==> config.mk <==
export PLATFORM = asap7
export DESIGN_NAME = resp_frame_parser
export DESIGN_NICKNAME = d
export VERILOG_FILES = /design/src/rtl/resp_frame_parser.sv
export SDC_FILE = /design/constraint.sdc
export NUM_CORES = 1
export LEC_CHECK = 0
export BUFFER_PORTS_ARGS = -buffer_cell BUFx2_ASAP7_75t_R
export CORE_UTILIZATION = 64
export CORNER = BC
export CTS_CLUSTER_DIAMETER = 40
export CTS_CLUSTER_SIZE = 10
export DETAILED_ROUTE_END_ITERATION = 10
export PLACE_DENSITY = 0.87
export SLEW_MARGIN = 20
export SYNTH_ARGS = -nofsm -noshare
export SYNTH_HDL_FRONTEND = slang
export SYNTH_SLANG_ARGS = --single-unit
==> constraint.sdc <==
# times in ps, capacitances in fF
create_clock -name clk -period 440 [get_ports clk]
set_input_delay 110 -clock clk [delete_from_list [all_inputs] [get_ports clk]]
set_output_delay 110 -clock clk [all_outputs]
set_load 10 [all_outputs]
==> src/rtl/resp_frame_parser.sv <==
// Streaming parser for "RESP:<hex>\n" frames; result/error pulses are registered one cycle after the byte.
// No backpressure: accepts a byte every cycle; a timeout bounds the whole frame from arm.
module resp_frame_parser #(
  parameter int NUM_HEX        = 32,
  parameter int TIMEOUT_CYCLES = 60_000_000,
  parameter bit ALLOW_CR       = 1'b1
) (
  input  logic                 clk,
  input  logic                 rst_n,
  input  logic                 arm,
  input  logic [7:0]           rx_data,
  input  logic                 rx_valid,
  output logic                 busy,
  output logic [4*NUM_HEX-1:0] resp_value,
  output logic                 resp_valid,
  output logic                 resp_err,
  output logic [2:0]           err_code
);
  localparam int VW = 4 * NUM_HEX;
  localparam int TW = $clog2(TIMEOUT_CYCLES + 1);
  localparam int DW = $clog2(NUM_HEX + 1);
  localparam logic [TW-1:0] T_LAST = TW'(TIMEOUT_CYCLES - 1);
  localparam logic [DW-1:0] D_LAST = DW'(NUM_HEX - 1);

  typedef enum logic [1:0] {IDLE, PREFIX, HEX, TERM} state_t;

  state_t          state_q, state_d;
  logic [2:0]      pidx_q, pidx_d;
  logic [DW-1:0]   dcnt_q, dcnt_d;
  logic [VW-1:0]   shift_q, shift_d;
  logic            cr_q, cr_d;
  logic [TW-1:0]   timer_q, timer_d;
  logic [VW-1:0]   value_q, value_d;
  logic            valid_q, valid_d;
  logic            err_q, err_d;
  logic [2:0]      code_q, code_d;
  logic [4:0]      nib;

  function automatic logic [7:0] prefix_char(input logic [2:0] idx);
    case (idx)
      3'd0:    return "R";
      3'd1:    return "E";
      3'd2:    return "S";
      3'd3:    return "P";
      default: return ":";
    endcase
  endfunction

  // Bit 4 flags a legal hex digit; letters map via low nibble + 9.
  function automatic logic [4:0] hex_nib(input logic [7:0] b);
    if (b >= 8'h30 && b <= 8'h39) return {1'b1, b[3:0]};
    if ((b >= 8'h41 && b <= 8'h46) || (b >= 8'h61 && b <= 8'h66)) return {1'b1, b[3:0] + 4'd9};
    return 5'd0;
  endfunction

  assign nib = hex_nib(rx_data);

  always_comb begin
    state_d = state_q;
    pidx_d  = pidx_q;
    dcnt_d  = dcnt_q;
    shift_d = shift_q;
    cr_d    = cr_q;
    timer_d = timer_q;
    value_d = value_q;
    valid_d = 1'b0;
    err_d   = 1'b0;
    code_d  = code_q;
    if (arm) begin
      state_d = PREFIX;
      pidx_d  = '0;
      dcnt_d  = '0;
      shift_d = '0;
      cr_d    = 1'b0;
      timer_d = '0;
    end else if (state_q != IDLE) begin
      if (timer_q != '1) timer_d = timer_q + 1'b1;
      if (timer_q == T_LAST) begin
        err_d   = 1'b1;
        code_d  = 3'd4;
        state_d = IDLE;
      end else if (rx_valid) begin
        case (state_q)
          PREFIX: begin
            if (rx_data == prefix_char(pidx_q)) begin
              pidx_d = pidx_q + 3'd1;
              if (pidx_q == 3'd4) state_d = HEX;
            end else begin
              err_d   = 1'b1;
              code_d  = 3'd1;
              state_d = IDLE;
            end
          end
          HEX: begin
            if (nib[4]) begin
              shift_d = {shift_q[VW-5:0], nib[3:0]};
              dcnt_d  = dcnt_q + 1'b1;
              if (dcnt_q == D_LAST) state_d = TERM;
            end else begin
              err_d   = 1'b1;
              code_d  = 3'd2;
              state_d = IDLE;
            end
          end
          TERM: begin
            if (rx_data == 8'h0A) begin
              value_d = shift_q;
              valid_d = 1'b1;
              state_d = IDLE;
            end else if (ALLOW_CR && rx_data == 8'h0D && !cr_q) begin
              cr_d = 1'b1;
            end else begin
              err_d   = 1'b1;
              code_d  = 3'd3;
              state_d = IDLE;
            end
          end
          default: ;
        endcase
      end
    end
  end

  always_ff @(posedge clk) begin
    if (!rst_n) begin
      state_q <= IDLE;
      pidx_q  <= '0;
      dcnt_q  <= '0;
      shift_q <= '0;
      cr_q    <= 1'b0;
      timer_q <= '0;
      value_q <= '0;
      valid_q <= 1'b0;
      err_q   <= 1'b0;
      code_q  <= '0;
    end else begin
      state_q <= state_d;
      pidx_q  <= pidx_d;
      dcnt_q  <= dcnt_d;
      shift_q <= shift_d;
      cr_q    <= cr_d;
      timer_q <= timer_d;
      value_q <= value_d;
      valid_q <= valid_d;
      err_q   <= err_d;
      code_q  <= code_d;
    end
  end

  assign busy       = (state_q != IDLE);
  assign resp_value = value_q;
  assign resp_valid = valid_q;
  assign resp_err   = err_q;
  assign err_code   = code_q;
endmodule

== Word level (Yosys, flattened, before mapping) ==
Cells that the tools add are included.

* Add/sub/neg operators: 4
* Multipliers: 0
* Divide/modulo/power cells: 0
* Order comparisons: 6
* Equality and inequality tests: 23
* Shift-type cells: 0
* Multiplexer cells: 39
* Bitwise operators: 7
* Reduce and logical (&&, ||, !) cells: 24

{| class="wikitable"
|+ Operator list
! operator !! count
|-
| $mux W8 || 5
|-
| $pmux W7 S4 || 1
|-
| $add A26 B1 Y26 const B || 1
|-
| $eq A26 B26 Y1 const B || 1
|-
| $ne A26 B26 Y1 const B || 1
|-
| $reduce_and A6 Y1 || 4
|-
| $mux W5 || 4
|-
| $mux W3 || 6
|-
| $eq A8 B4 Y1 const B || 2
|-
| $ge A8 B7 Y1 const B || 2
|-
| $le A8 B7 Y1 const B || 2
|-
| $mux W2 || 8
|-
| $ne A5 B5 Y1 const B || 3
|-
| $mux W1 || 12
|-
| $ne A3 B3 Y1 const B || 4
|-
| $ne A4 B4 Y1 const B || 3
|-
| $reduce_and A5 Y1 || 2
|-
| $pmux W3 S3 || 1
|-
| $eq A8 B8 Y1 || 1
|-
| $ge A8 B6 Y1 const B || 1
|-
| $le A8 B6 Y1 const B || 1
|-
| $reduce_and A8 Y1 || 1
|-
| $not A1 Y1 || 7
|-
| $add A6 B1 Y6 const B || 1
|-
| other kinds (22) || 29
|}

* Register bits after elaboration: 299
* Bits in latches: 0
* RAM bits: 0
* ROM bits: 0
* Output and inout bits: 134
* Logic and storage cells: 114
* Memories kept: 0

== Depth between registers and ports, before layout ==
Gate-level depths: netlist of the first run.

* Depth in word-level cells: 14
* Gate-level depth with buffers: 10
* Gate-level depth less buffers: 7

== Worst setup path after synthesis of the first run ==
OpenSTA, ideal clock, no wires.

* Path type: input -> register
* From: input rx_data[2]
* To: register dcnt_q[3]
* Setup time: 15.0 ps
* Data arrival time: 306.8 ps
* Setup slack: 118.1 ps
* Cell stages on the path: 9
* Cells stage by stage: BUFx4f -> AND3x1 -> OR5x1 -> AO21x2 -> OR3x1 -> BUFx6f -> OR4x1 -> XOR2x2 -> AND2x2

* Longest elaborated chain between the ends: 8

{| class="wikitable"
|+ Ends and longest elaborated chain
! element !! line !! source
|-
| start: declaration || 11 || <nowiki>input logic [7:0] rx_data,</nowiki>
|-
| $ge A8 B7 Y1 or $le A8 B7 Y1 (tied branches) || 52 || <nowiki>if ((b >= 8'h41 && b <= 8'h46) || (b >= 8'h61 && b <= 8'h66)) return {1'b1, b[3:0] + 4'd9};</nowiki>
|-
| $logic_and A1 B1 Y1 || 52 ||
|-
| $logic_or A1 B1 Y1 || 52 ||
|-
| $mux W1 (2 in a row) || 52 ||
|-
| $mux W5 || 53 || <nowiki>return 5'd0;</nowiki>
|-
| $mux W5 * || 52 ||
|-
| $reduce_and A5 Y1 (no line) * || - ||
|-
| end signal: assignment || 139 || <nowiki>dcnt_q <= dcnt_d;</nowiki>
|-
| end: declaration || 29 || <nowiki>logic [DW-1:0] dcnt_q, dcnt_d;</nowiki>
|}

Every way passes the cells marked *; elsewhere a longest branch is shown, timed or not. The select of a mux whose other input is x is not followed.
A chain may end at the register's enable or synchronous reset.

== Worst setup path in the final report of the first run ==
* From: input rx_data[6]
* To: register value_q[99] (netlist: resp_value[99])

* Longest elaborated chain between the ends: 2

{| class="wikitable"
|+ Ends and longest elaborated chain
! element !! line !! source
|-
| $eq A8 B4 Y1 || 106 || <nowiki>if (rx_data == 8'h0A) begin</nowiki>
|-
| $reduce_and A6 Y1 (no line) || - ||
|-
| end signal: assignment || 143 || <nowiki>value_q <= value_d;</nowiki>
|-
| end: declaration || 33 || <nowiki>logic [VW-1:0] value_q, value_d;</nowiki>
|}

No other way between the ends.

==> flow_metrics.tcl, run 1 <==
set metrics [dict create \
    start_util_pct 65.2 \
    fp.dieH_um 19.0 \
    powerDensity_nw_per_um2 8880 \
    slew_headroom_pct 48.4 \
    clkSlewWorstSetupHoldPaths_ps 11 \
    worst_path_dominant_cell_family "simple AND/OR/NAND/NOR gates" \
    final.setup.tns_ps 0 \
    layout_commonest_cell "DFFHQNx1" \
    port_buffers 145 \
    cts_resized 0 \
    grt_pass1_wl_mm 5.03 \
    clockBufferDepth 3 \
    ir_drop_mv 3.65 \
    first_pass_iters 6 \
    cts_tree "done" \
    maxCapViolCount 0 \
    hold_viol 0 \
    post-place-ws_ps 72.4 \
    register_area_sq_um 87.2 \
    path_max_fanout 61 \
    min_path_type "flip-flop to flip-flop" \
    slew_violations 0 \
    ys_seq_elements 299 \
    first_iter_violations 474 \
    cpPeakStageDelay_ps 50 \
    nFillCells 1414 \
    area_growth_pct 6.59 \
    grt_use_total_pct 10.1 \
    cts.sinks 299 \
    numCtsBuffers 35 \
    die-area_sq_um 361 \
    worstPathArrival_ps 380 \
    rsz0062_at_grt "false" \
    leakagePower_nw 133 \
    cp-start-kind "input port" \
    end_kind "flip-flop" \
    worstPathCellList "BUFx2 > OR2x2 > OR4x1 > OR4x1 > OR4x2 > BUFx6f > NAND2x1 > OA211x2" \
    clk_latency_ps 68 \
    layout_setup_ws_ps 117 \
    grt_max_degree 71 \
    via_count 11807 \
    ioPinCount 146 \
    syn_inst 1405 \
    path_buf_inv 2 \
    crit_top_cell "OR4x1" \
    layout_common_cells "DFFHQNx1 (299), INVx1 (291), NAND2x1 (273)" \
    postCtsSetupRepairBufs 0 \
    m2_length_mm 1.20 \
    wire_per_inst_um 1.88 \
    yosysWarningCount 1 \
    root_buffer "BUFx4" \
    m4_length_um 251 \
    syn_area_per_cell_sq_um 0.132 \
    core_area_sq_um 284 \
    synth_cell_types 38 \
    diodes 0 \
    synth_area_sq_um 185 \
    ant_nets 0 \
    layout-drive-gt1-share_pct 35.5 \
    place_hpwl_mm 2.08 \
    finalPower_mw 1.75 \
    final_nets 1525 \
    fin_crit_sh_pct 73.3 \
    grt_pass1_vias 11052 \
    routed_via_density 7.21 \
    clock-skew-final_ps 4.62 \
    wl_m3_mm 1.51 \
    cts_hold_buf 0 \
    setup_violations 0 \
    critPathRequiredTime_ps 497 \
    multi_input_area_sq_um 74.2 \
    rows 62 \
    gp_congestion 0.547 \
    status "finished, final reports clean" \
    critPathKind "input port to flip-flop" \
    seq_area_frac_synth_pct 47.1 \
    tightest_slew_ps 165 \
    fmax_ghz 3.10 \
    grt.overflow.total 0 \
    die_width_um 19.0 \
    syn_nets 1417 \
    totalWireLength_mm 3.08 \
    htree_num_levels 2 \
    drc 0 \
    min_period_ps 323 \
    critPathSlowestCell "OR4x2" \
]
==> metrics by stage <==
| step | instance area (sq um) | hold WS [ps] | instances | util [%] |
|---|---|---|---|---|
| final | 197 | 38.6 | 1638 | 69.5 |
| after CTS | 197 | 38.7 | 1638 | 69.5 |
| after floorplan | 185 | 36.8 | 1405 | - |
| after global placement | 191 | 38.1 | 1600 | 67.3 |
| after global routing | 197 | 39.9 | 1638 | 69.5 |
| after detailed placement | 191 | 37.9 | 1600 | 67.3 |
==> sequential cells by signal (all words and copies together) (netlist names) <==
signal      count
resp_err        1
cr_q            1
timer_q        26
pidx_q          3
resp_value    128
state_q         2
dcnt_q          6
shift_q       128
resp_valid      1
err_code        3
==> synthesized netlist by cell type, drive strengths merged <==
cell type  count  area, sq um
AO221          2        0.292
OA211        261         30.4
OR2           13         1.17
AND2          17         1.55
DFFHQN       299         87.2
OA21          13         1.33
AOI211         1        0.175
INV          292         12.8
BUF           96         11.0
OAI21          6        0.700
AOI21          3        0.350
NAND3          1        0.292
AO21           9        0.802
OR5           10         1.17
NOR3           8         1.28
NOR2          11        0.962
NAND2        274         24.0
AND5           4        0.642
XOR2           9         1.44
AND4           6        0.612
OR3           24         2.19
AND3          25         2.19
XNOR2          5        0.816
OR4           16         1.69
==> metal layers <==
metal / up-vias / share of wire (%) / global-route usage (%)
M2: 6300 / 39 / 23.3
M6: 2 / 0 / 0
M7: - / 0.033 / 0
M3: 615 / 49 / 20.7
M1: 4744 / - / -
M4: 144 / 8.2 / 2.48
M5: 2 / 3.6 / 2.51
==> worst paths after layout <==
path / cells after the start / startpoint / slack, ps / endpoint
setup / recovery: 8 / rx_data[6] / 117 / resp_value[99]
setup reg to reg: 7 / timer_q[23] / 139 / resp_value[99]
hold / removal: 1 / cr_q / 39 / cr_q
hold reg to reg: 1 / cr_q / 39 / cr_q
==> layout make-up <==
| type | instances | area share [%] |
|---|---|---|
| Sequential cell | 299 | 44.2 |
| Inverter | 292 | 6.48 |
| Multi-Input combinational cell | 718 | 37.6 |
| Tap cell | 124 | 1.83 |
| Clock buffer | 38 | 3.13 |
| Timing Repair Buffer | 167 | 6.75 |
==> cells by family (layout without fill, tap and decap cells) <==
family / after synthesis / after routing / share of synthesized area [%]
simple gates: 409 / 409 / 20.4
flops: 299 / 299 / 47.1
xor+xnor: 14 / 14 / 1.22
compound gates: 295 / 295 / 18.4
buf+inv: 388 / 497 / 12.8
==> report_power, final <==
part	switching, mW	leakage, nW	internal, mW
sequential	0.00119	49.3	1.03
clock	0.327	5.29	0.357
combinational	0.0268	78.1	0.0108
No activity file was read; power rests on OpenSTA's default activity.
==> run 2: changes to the inputs <==
CORE_UTILIZATION = 54   (was 64)
PLACE_DENSITY = 0.79   (was 0.87)
clock period = 295 ps   (was 440 ps; I/O delays follow)
==> run 2 against run 1 <==
Core utilization decreased by 9.9 points. Setup slack lost 98 ps. Register-to-register slack got worse by 110 ps. Sequential cell count stayed put. Die area rose by 16%. Routed wire length is 1.3% higher. Cell count up 3.1%. Sequential share of layout area down 1.0 points. Clock-buffer cell count decreased by 2. Sequential power is 49% higher. Cell area increased by 2.4%. Critical path type is now flip-flop to output port. Highest routed layer is now M6.
==> flow_metrics.tcl, run 2 (synthesis results as in run 1) <==
set metrics [dict create \
    status "finished, final reports clean" \
    grt_use_total_pct 8.96 \
    gp_congestion 0.552 \
    via_count 11783 \
    layout_common_cells "DFFHQNx1 (299), INVx1 (291), NAND2x1 (273)" \
    grt_pass1_wl_mm 5.09 \
    cts_tree "done" \
    cts.sinks 299 \
    clkPwrFrac_pct 38.4 \
    start_util_pct 54.6 \
    numCtsBuffers 35 \
    m4_length_um 236 \
    end_kind "output port" \
    min_path_type "input port to flip-flop" \
    p_int_mw 2.06 \
    whs_ps 28.8 \
    cp-start-kind "flip-flop" \
    p_sw_mw 0.533 \
    critPathKind "flip-flop to output port" \
    path_max_fanout 8 \
    first_iter_violations 427 \
    core_area_sq_um 339 \
    slew_violations 0 \
    swShare_pct 20.6 \
    fp.dieH_um 20.5 \
    powerDensity_nw_per_um2 12800 \
    cts_resized 0 \
    m2_length_mm 1.26 \
    critPathRequiredTime_ps 221 \
    fmax_ghz 3.62 \
    routed_via_density 6.98 \
    cts_hold_buf 0 \
    worstPathArrival_ps 202 \
    ir_drop_mv 3.63 \
    ioPinCount 146 \
    pwr-share-seq_pct 59.2 \
    post-place-cells 1651 \
    cpPeakStageDelay_ps 54 \
    rsz0062_at_grt "false" \
    die-area_sq_um 421 \
    layout-drive-gt1-share_pct 37.0 \
    postCtsSetupRepairBufs 0 \
    finalPower_mw 2.59 \
    diodes 0 \
    maxCapViolCount 0 \
    totalWireLength_mm 3.12 \
    rows 68 \
    min_period_ps 276 \
    grt.overflow.total 0 \
    die_width_um 20.5 \
    area_growth_pct 9.16 \
    wl_m3_mm 1.49 \
    worstPathCellList "AND2x2 > INVx2 > BUFx2" \
    clockBufferDepth 3 \
    setup_violations 0 \
    layout_commonest_cell "DFFHQNx1" \
    stdcell_count 1688 \
    clock-skew-final_ps 5.66 \
    leakagePower_nw 141 \
    tightest_slew_ps 137 \
    hold_viol 0 \
    critPathSlowestCell "DFFHQNx1" \
    root_buffer "BUFx4" \
    port_buffers 145 \
    final_nets 1564 \
    first_pass_iters 4 \
    wire_per_inst_um 1.85 \
    fin_crit_sh_pct 93.6 \
    ant_nets 0 \
    comb_power_share_pct 2.4 \
    htree_num_levels 2 \
    place_hpwl_mm 2.20 \
    grt_pass1_vias 11019 \
    clk_latency_ps 69 \
    clkSlewWorstSetupHoldPaths_ps 12 \
    slew_headroom_pct 57.1 \
    drc 0 \
    grt_max_degree 71 \
]
-- run 2: cell count changes in the layout (fill, tap and decap cells not counted) --
cell,delta
BUFx6f,+22
BUFx3,+17
BUFx8,-2
INVx3,+1
-- run 2: per-stage QoR --
stage / area (sq um) / util (%) / setup TNS [ps] / setup WS, ps
floorplan: 185 / - / 0 / 9.40
global placement: 196 / 57.8 / -326 / -7.98
detailed placement: 196 / 57.8 / -721 / -9.91
CTS: 202 / 59.6 / 0 / 17.3
global route: 202 / 59.6 / 0 / 10.4
finish: 202 / 59.6 / 0 / 18.9
-- run 2: area by class of cell --
type	instances	area, sq um
fillers	1706	137
flip-flops and latches	299	87.2
multi-input cells	718	74.2
repair buffers	206	18.0
inverters	292	12.8
clock buffers	36	5.83
well taps	136	3.97
clock inverters	1	0.0729
-- run 2: layer usage --
metal	vias up	global-route usage [%]	share of wire, %
M4	134	2.15	7.6
M1	4823	-	-
M2	6301	21.5	41
M3	523	17.7	48
M6	0	0	0.064
M7	-	0	0
M5	2	2.37	4.0
-- run 2: worst paths after layout --
check	startpoint	to	slack, ps	cells after the start
worst min register to register	cr_q	cr_q	38	1
worst max register to register	timer_q[0]	timer_q[17]	29	7
worst max-delay path	state_q[0]	busy	19	3
worst min-delay path	arm	pidx_q[2]	29	3
-- run 2: critical path, delay by kind of cell, from the launching register on --
kind / cells / cell delay, ps
simple gates: 1 / 30
flops: 1 / 54
buf+inv: 2 / 48
-- run 2: power by group through the flow --
stage	Clock, mW	Sequential, mW	Combinational, mW
4_1_cts	1.01	1.54	0.0628
2_1_floorplan	0	1.58	0.0511
6_report	0.994	1.53	0.0626
5_1_grt	1.05	1.53	0.0657
3_3_place_gp	0	1.58	0.0624
3_5_place_dp	0	1.58	0.0627
==> run 3: changes to the inputs <==
BUFFER_PORTS_ARGS = default   (was -buffer_cell BUFx2_ASAP7_75t_R)
CELL_PAD_IN_SITES_DETAIL_PLACEMENT = 1   (was default)
CELL_PAD_IN_SITES_GLOBAL_PLACEMENT = 1   (was default)
CORE_UTILIZATION = 45   (was 54)
DONT_BUFFER_PORTS = 1   (was default)
PLACE_DENSITY = default   (was 0.79)
PLACE_DENSITY_LB_ADDON = 0.1   (was default)
==> run 3 against run 2 <==
Global-route usage decreased by 0.75 points. Routed wire length increased by 10%. Sequential share of layout area increased by 2.6 points. Worst hold slack got worse by 21 ps. First-iteration DRC count decreased by 5.2%. Power decreased by 0.33%. Critical path type unchanged. Critical endpoint unchanged.
==> flow_metrics.tcl, run 3 (synthesis results as in run 1) <==
set metrics [dict create \
    slew_violations 0 \
    setup_violations 0 \
    grt_max_degree 137 \
    powerDensity_nw_per_um2 13600 \
    min_path_type "input port to flip-flop" \
    routed_via_density 7.24 \
    end_kind "output port" \
    first_pass_iters 4 \
    area_growth_pct 2.93 \
    worstHoldPathCells 2 \
    via_count 11169 \
    cpPeakStageDelay_ps 55 \
    critPathSlowestCell "DFFHQNx1" \
    final.setup.tns_ps 0 \
    min_period_ps 265 \
    die-area_sq_um 496 \
    cts.sinks 299 \
    worst_path_dominant_cell_family "flip-flops" \
    critPathKind "flip-flop to output port" \
    clockBufferDepth 3 \
    htree_num_levels 2 \
    clkSlewWorstSetupHoldPaths_ps 13 \
    post-place-ws_ps 1.44 \
    layout-drive-gt1-share_pct 29.9 \
    first_iter_violations 405 \
    core_area_sq_um 405 \
    comb_power_share_pct 1.6 \
    die_width_um 22.3 \
    tightest_slew_ps 102 \
    layout_commonest_cell "DFFHQNx1" \
    maxCapViolCount 0 \
    endpoint "busy" \
    drc 0 \
    fmax_ghz 3.77 \
    critPathRequiredTime_ps 221 \
    slew_headroom_pct 68.2 \
    port_buffers 0 \
    hold_viol 0 \
    min-delay-start "arm" \
    cts_resized 0 \
    path_buf_inv 1 \
    leakagePower_nw 130 \
    totalWireLength_mm 3.44 \
    p_int_mw 2.05 \
    start_util_pct 45.7 \
    worstPathCellList "AND2x2 > INVx2" \
    fp.dieH_um 22.3 \
    swShare_pct 20.6 \
    crit_cells 2 \
    cts_tree "done" \
    wire_per_inst_um 2.23 \
    postCtsSetupRepairBufs 0 \
    grt_pass1_vias 10553 \
    root_buffer "BUFx4" \
    numCtsBuffers 35 \
    ant_nets 0 \
    regToRegStartpoint "timer_q[0]" \
    gp_congestion 0.528 \
    layout_common_cells "DFFHQNx1 (299), INVx1 (291), NAND2x1 (273)" \
    path_max_fanout 8 \
    grt.overflow.total 0 \
    fin_crit_sh_pct 89.8 \
    status "finished, final reports clean" \
    rsz0062_at_grt "false" \
    r2r_slack_ps 30 \
    layout_setup_ws_ps 30.1 \
    diodes 0 \
    reg2regPathDepth 7 \
    clkPwrFrac_pct 39.0 \
    grt_use_total_pct 8.21 \
    place_hpwl_mm 2.31 \
    clk_latency_ps 72 \
    rows 74 \
    ir_drop_mv 4.64 \
    cp-start-kind "flip-flop" \
    grt_pass1_wl_mm 5.44 \
    final_nets 1406 \
    clock-skew-final_ps 4.73 \
    r2r-end "timer_q[17]" \
    pwr-share-seq_pct 59.4 \
    cts_hold_buf 0 \
    p_sw_mw 0.532 \
    critPathLaunch "state_q[0]" \
    ioPinCount 146 \
    worstPathArrival_ps 191 \
]
[run 3: how the worst min path moves through the flow]
| stage | to |
|---|---|
| 6_report | pidx_q[2] |
| 5_1_grt | pidx_q[2] |
| 4_1_cts | pidx_q[2] |
| 3_5_place_dp | cr_q |
| 3_3_place_gp | cr_q |
| 2_1_floorplan | cr_q |
[run 3: area by class of cell]
type / instances / area (sq um)
sequential: 299 / 87.2
tap: 148 / 4.32
timing repair buffer: 48 / 6.12
multi-input combinational: 718 / 74.2
inverter: 292 / 12.8
clock inverter: 1 / 0.0729
clock buffer: 36 / 5.83
fill: 2552 / 214
[run 3: power groups by stage]
stage          clock, mW  sequential, mW  combinational [mW]
4_1_cts             1.03            1.53              0.0410
5_1_grt             1.08            1.53              0.0429
6_report            1.01            1.53              0.0405
3_5_place_dp           0            1.58              0.0410
2_1_floorplan          0            1.58              0.0511
3_3_place_gp           0            1.58              0.0408
[run 3: per-stage QoR]
| step | power [mW] | cells | area (sq um) | util [%] | hold slack, ps |
|---|---|---|---|---|---|
| 2_1_floorplan | 1.63 | 1405 | 185 | - | 36.8 |
| 3_3_place_gp | 1.62 | 1505 | 185 | 45.6 | 37.6 |
| 3_5_place_dp | 1.62 | 1505 | 185 | 45.6 | 37.9 |
| 4_1_cts | 2.61 | 1542 | 190 | 47.1 | 3.93 |
| 5_1_grt | 2.66 | 1542 | 190 | 47.1 | 2.02 |
| 6_report | 2.58 | 1542 | 190 | 47.1 | 8.04 |
[run 3: per-layer routing]
layer / share of wire (%) / routed length (um) / up-vias / GRT usage, %
M1: - / - / 4505 / -
M2: 46 / 1580 / 6168 / 20.4
M3: 44 / 1530 / 376 / 15.1
M4: 6.3 / 218 / 120 / 2.78
M5: 3.2 / 109 / 0 / 2.05
M6: 0 / 0 / 0 / 0
M7: 0 / 0 / - / 0
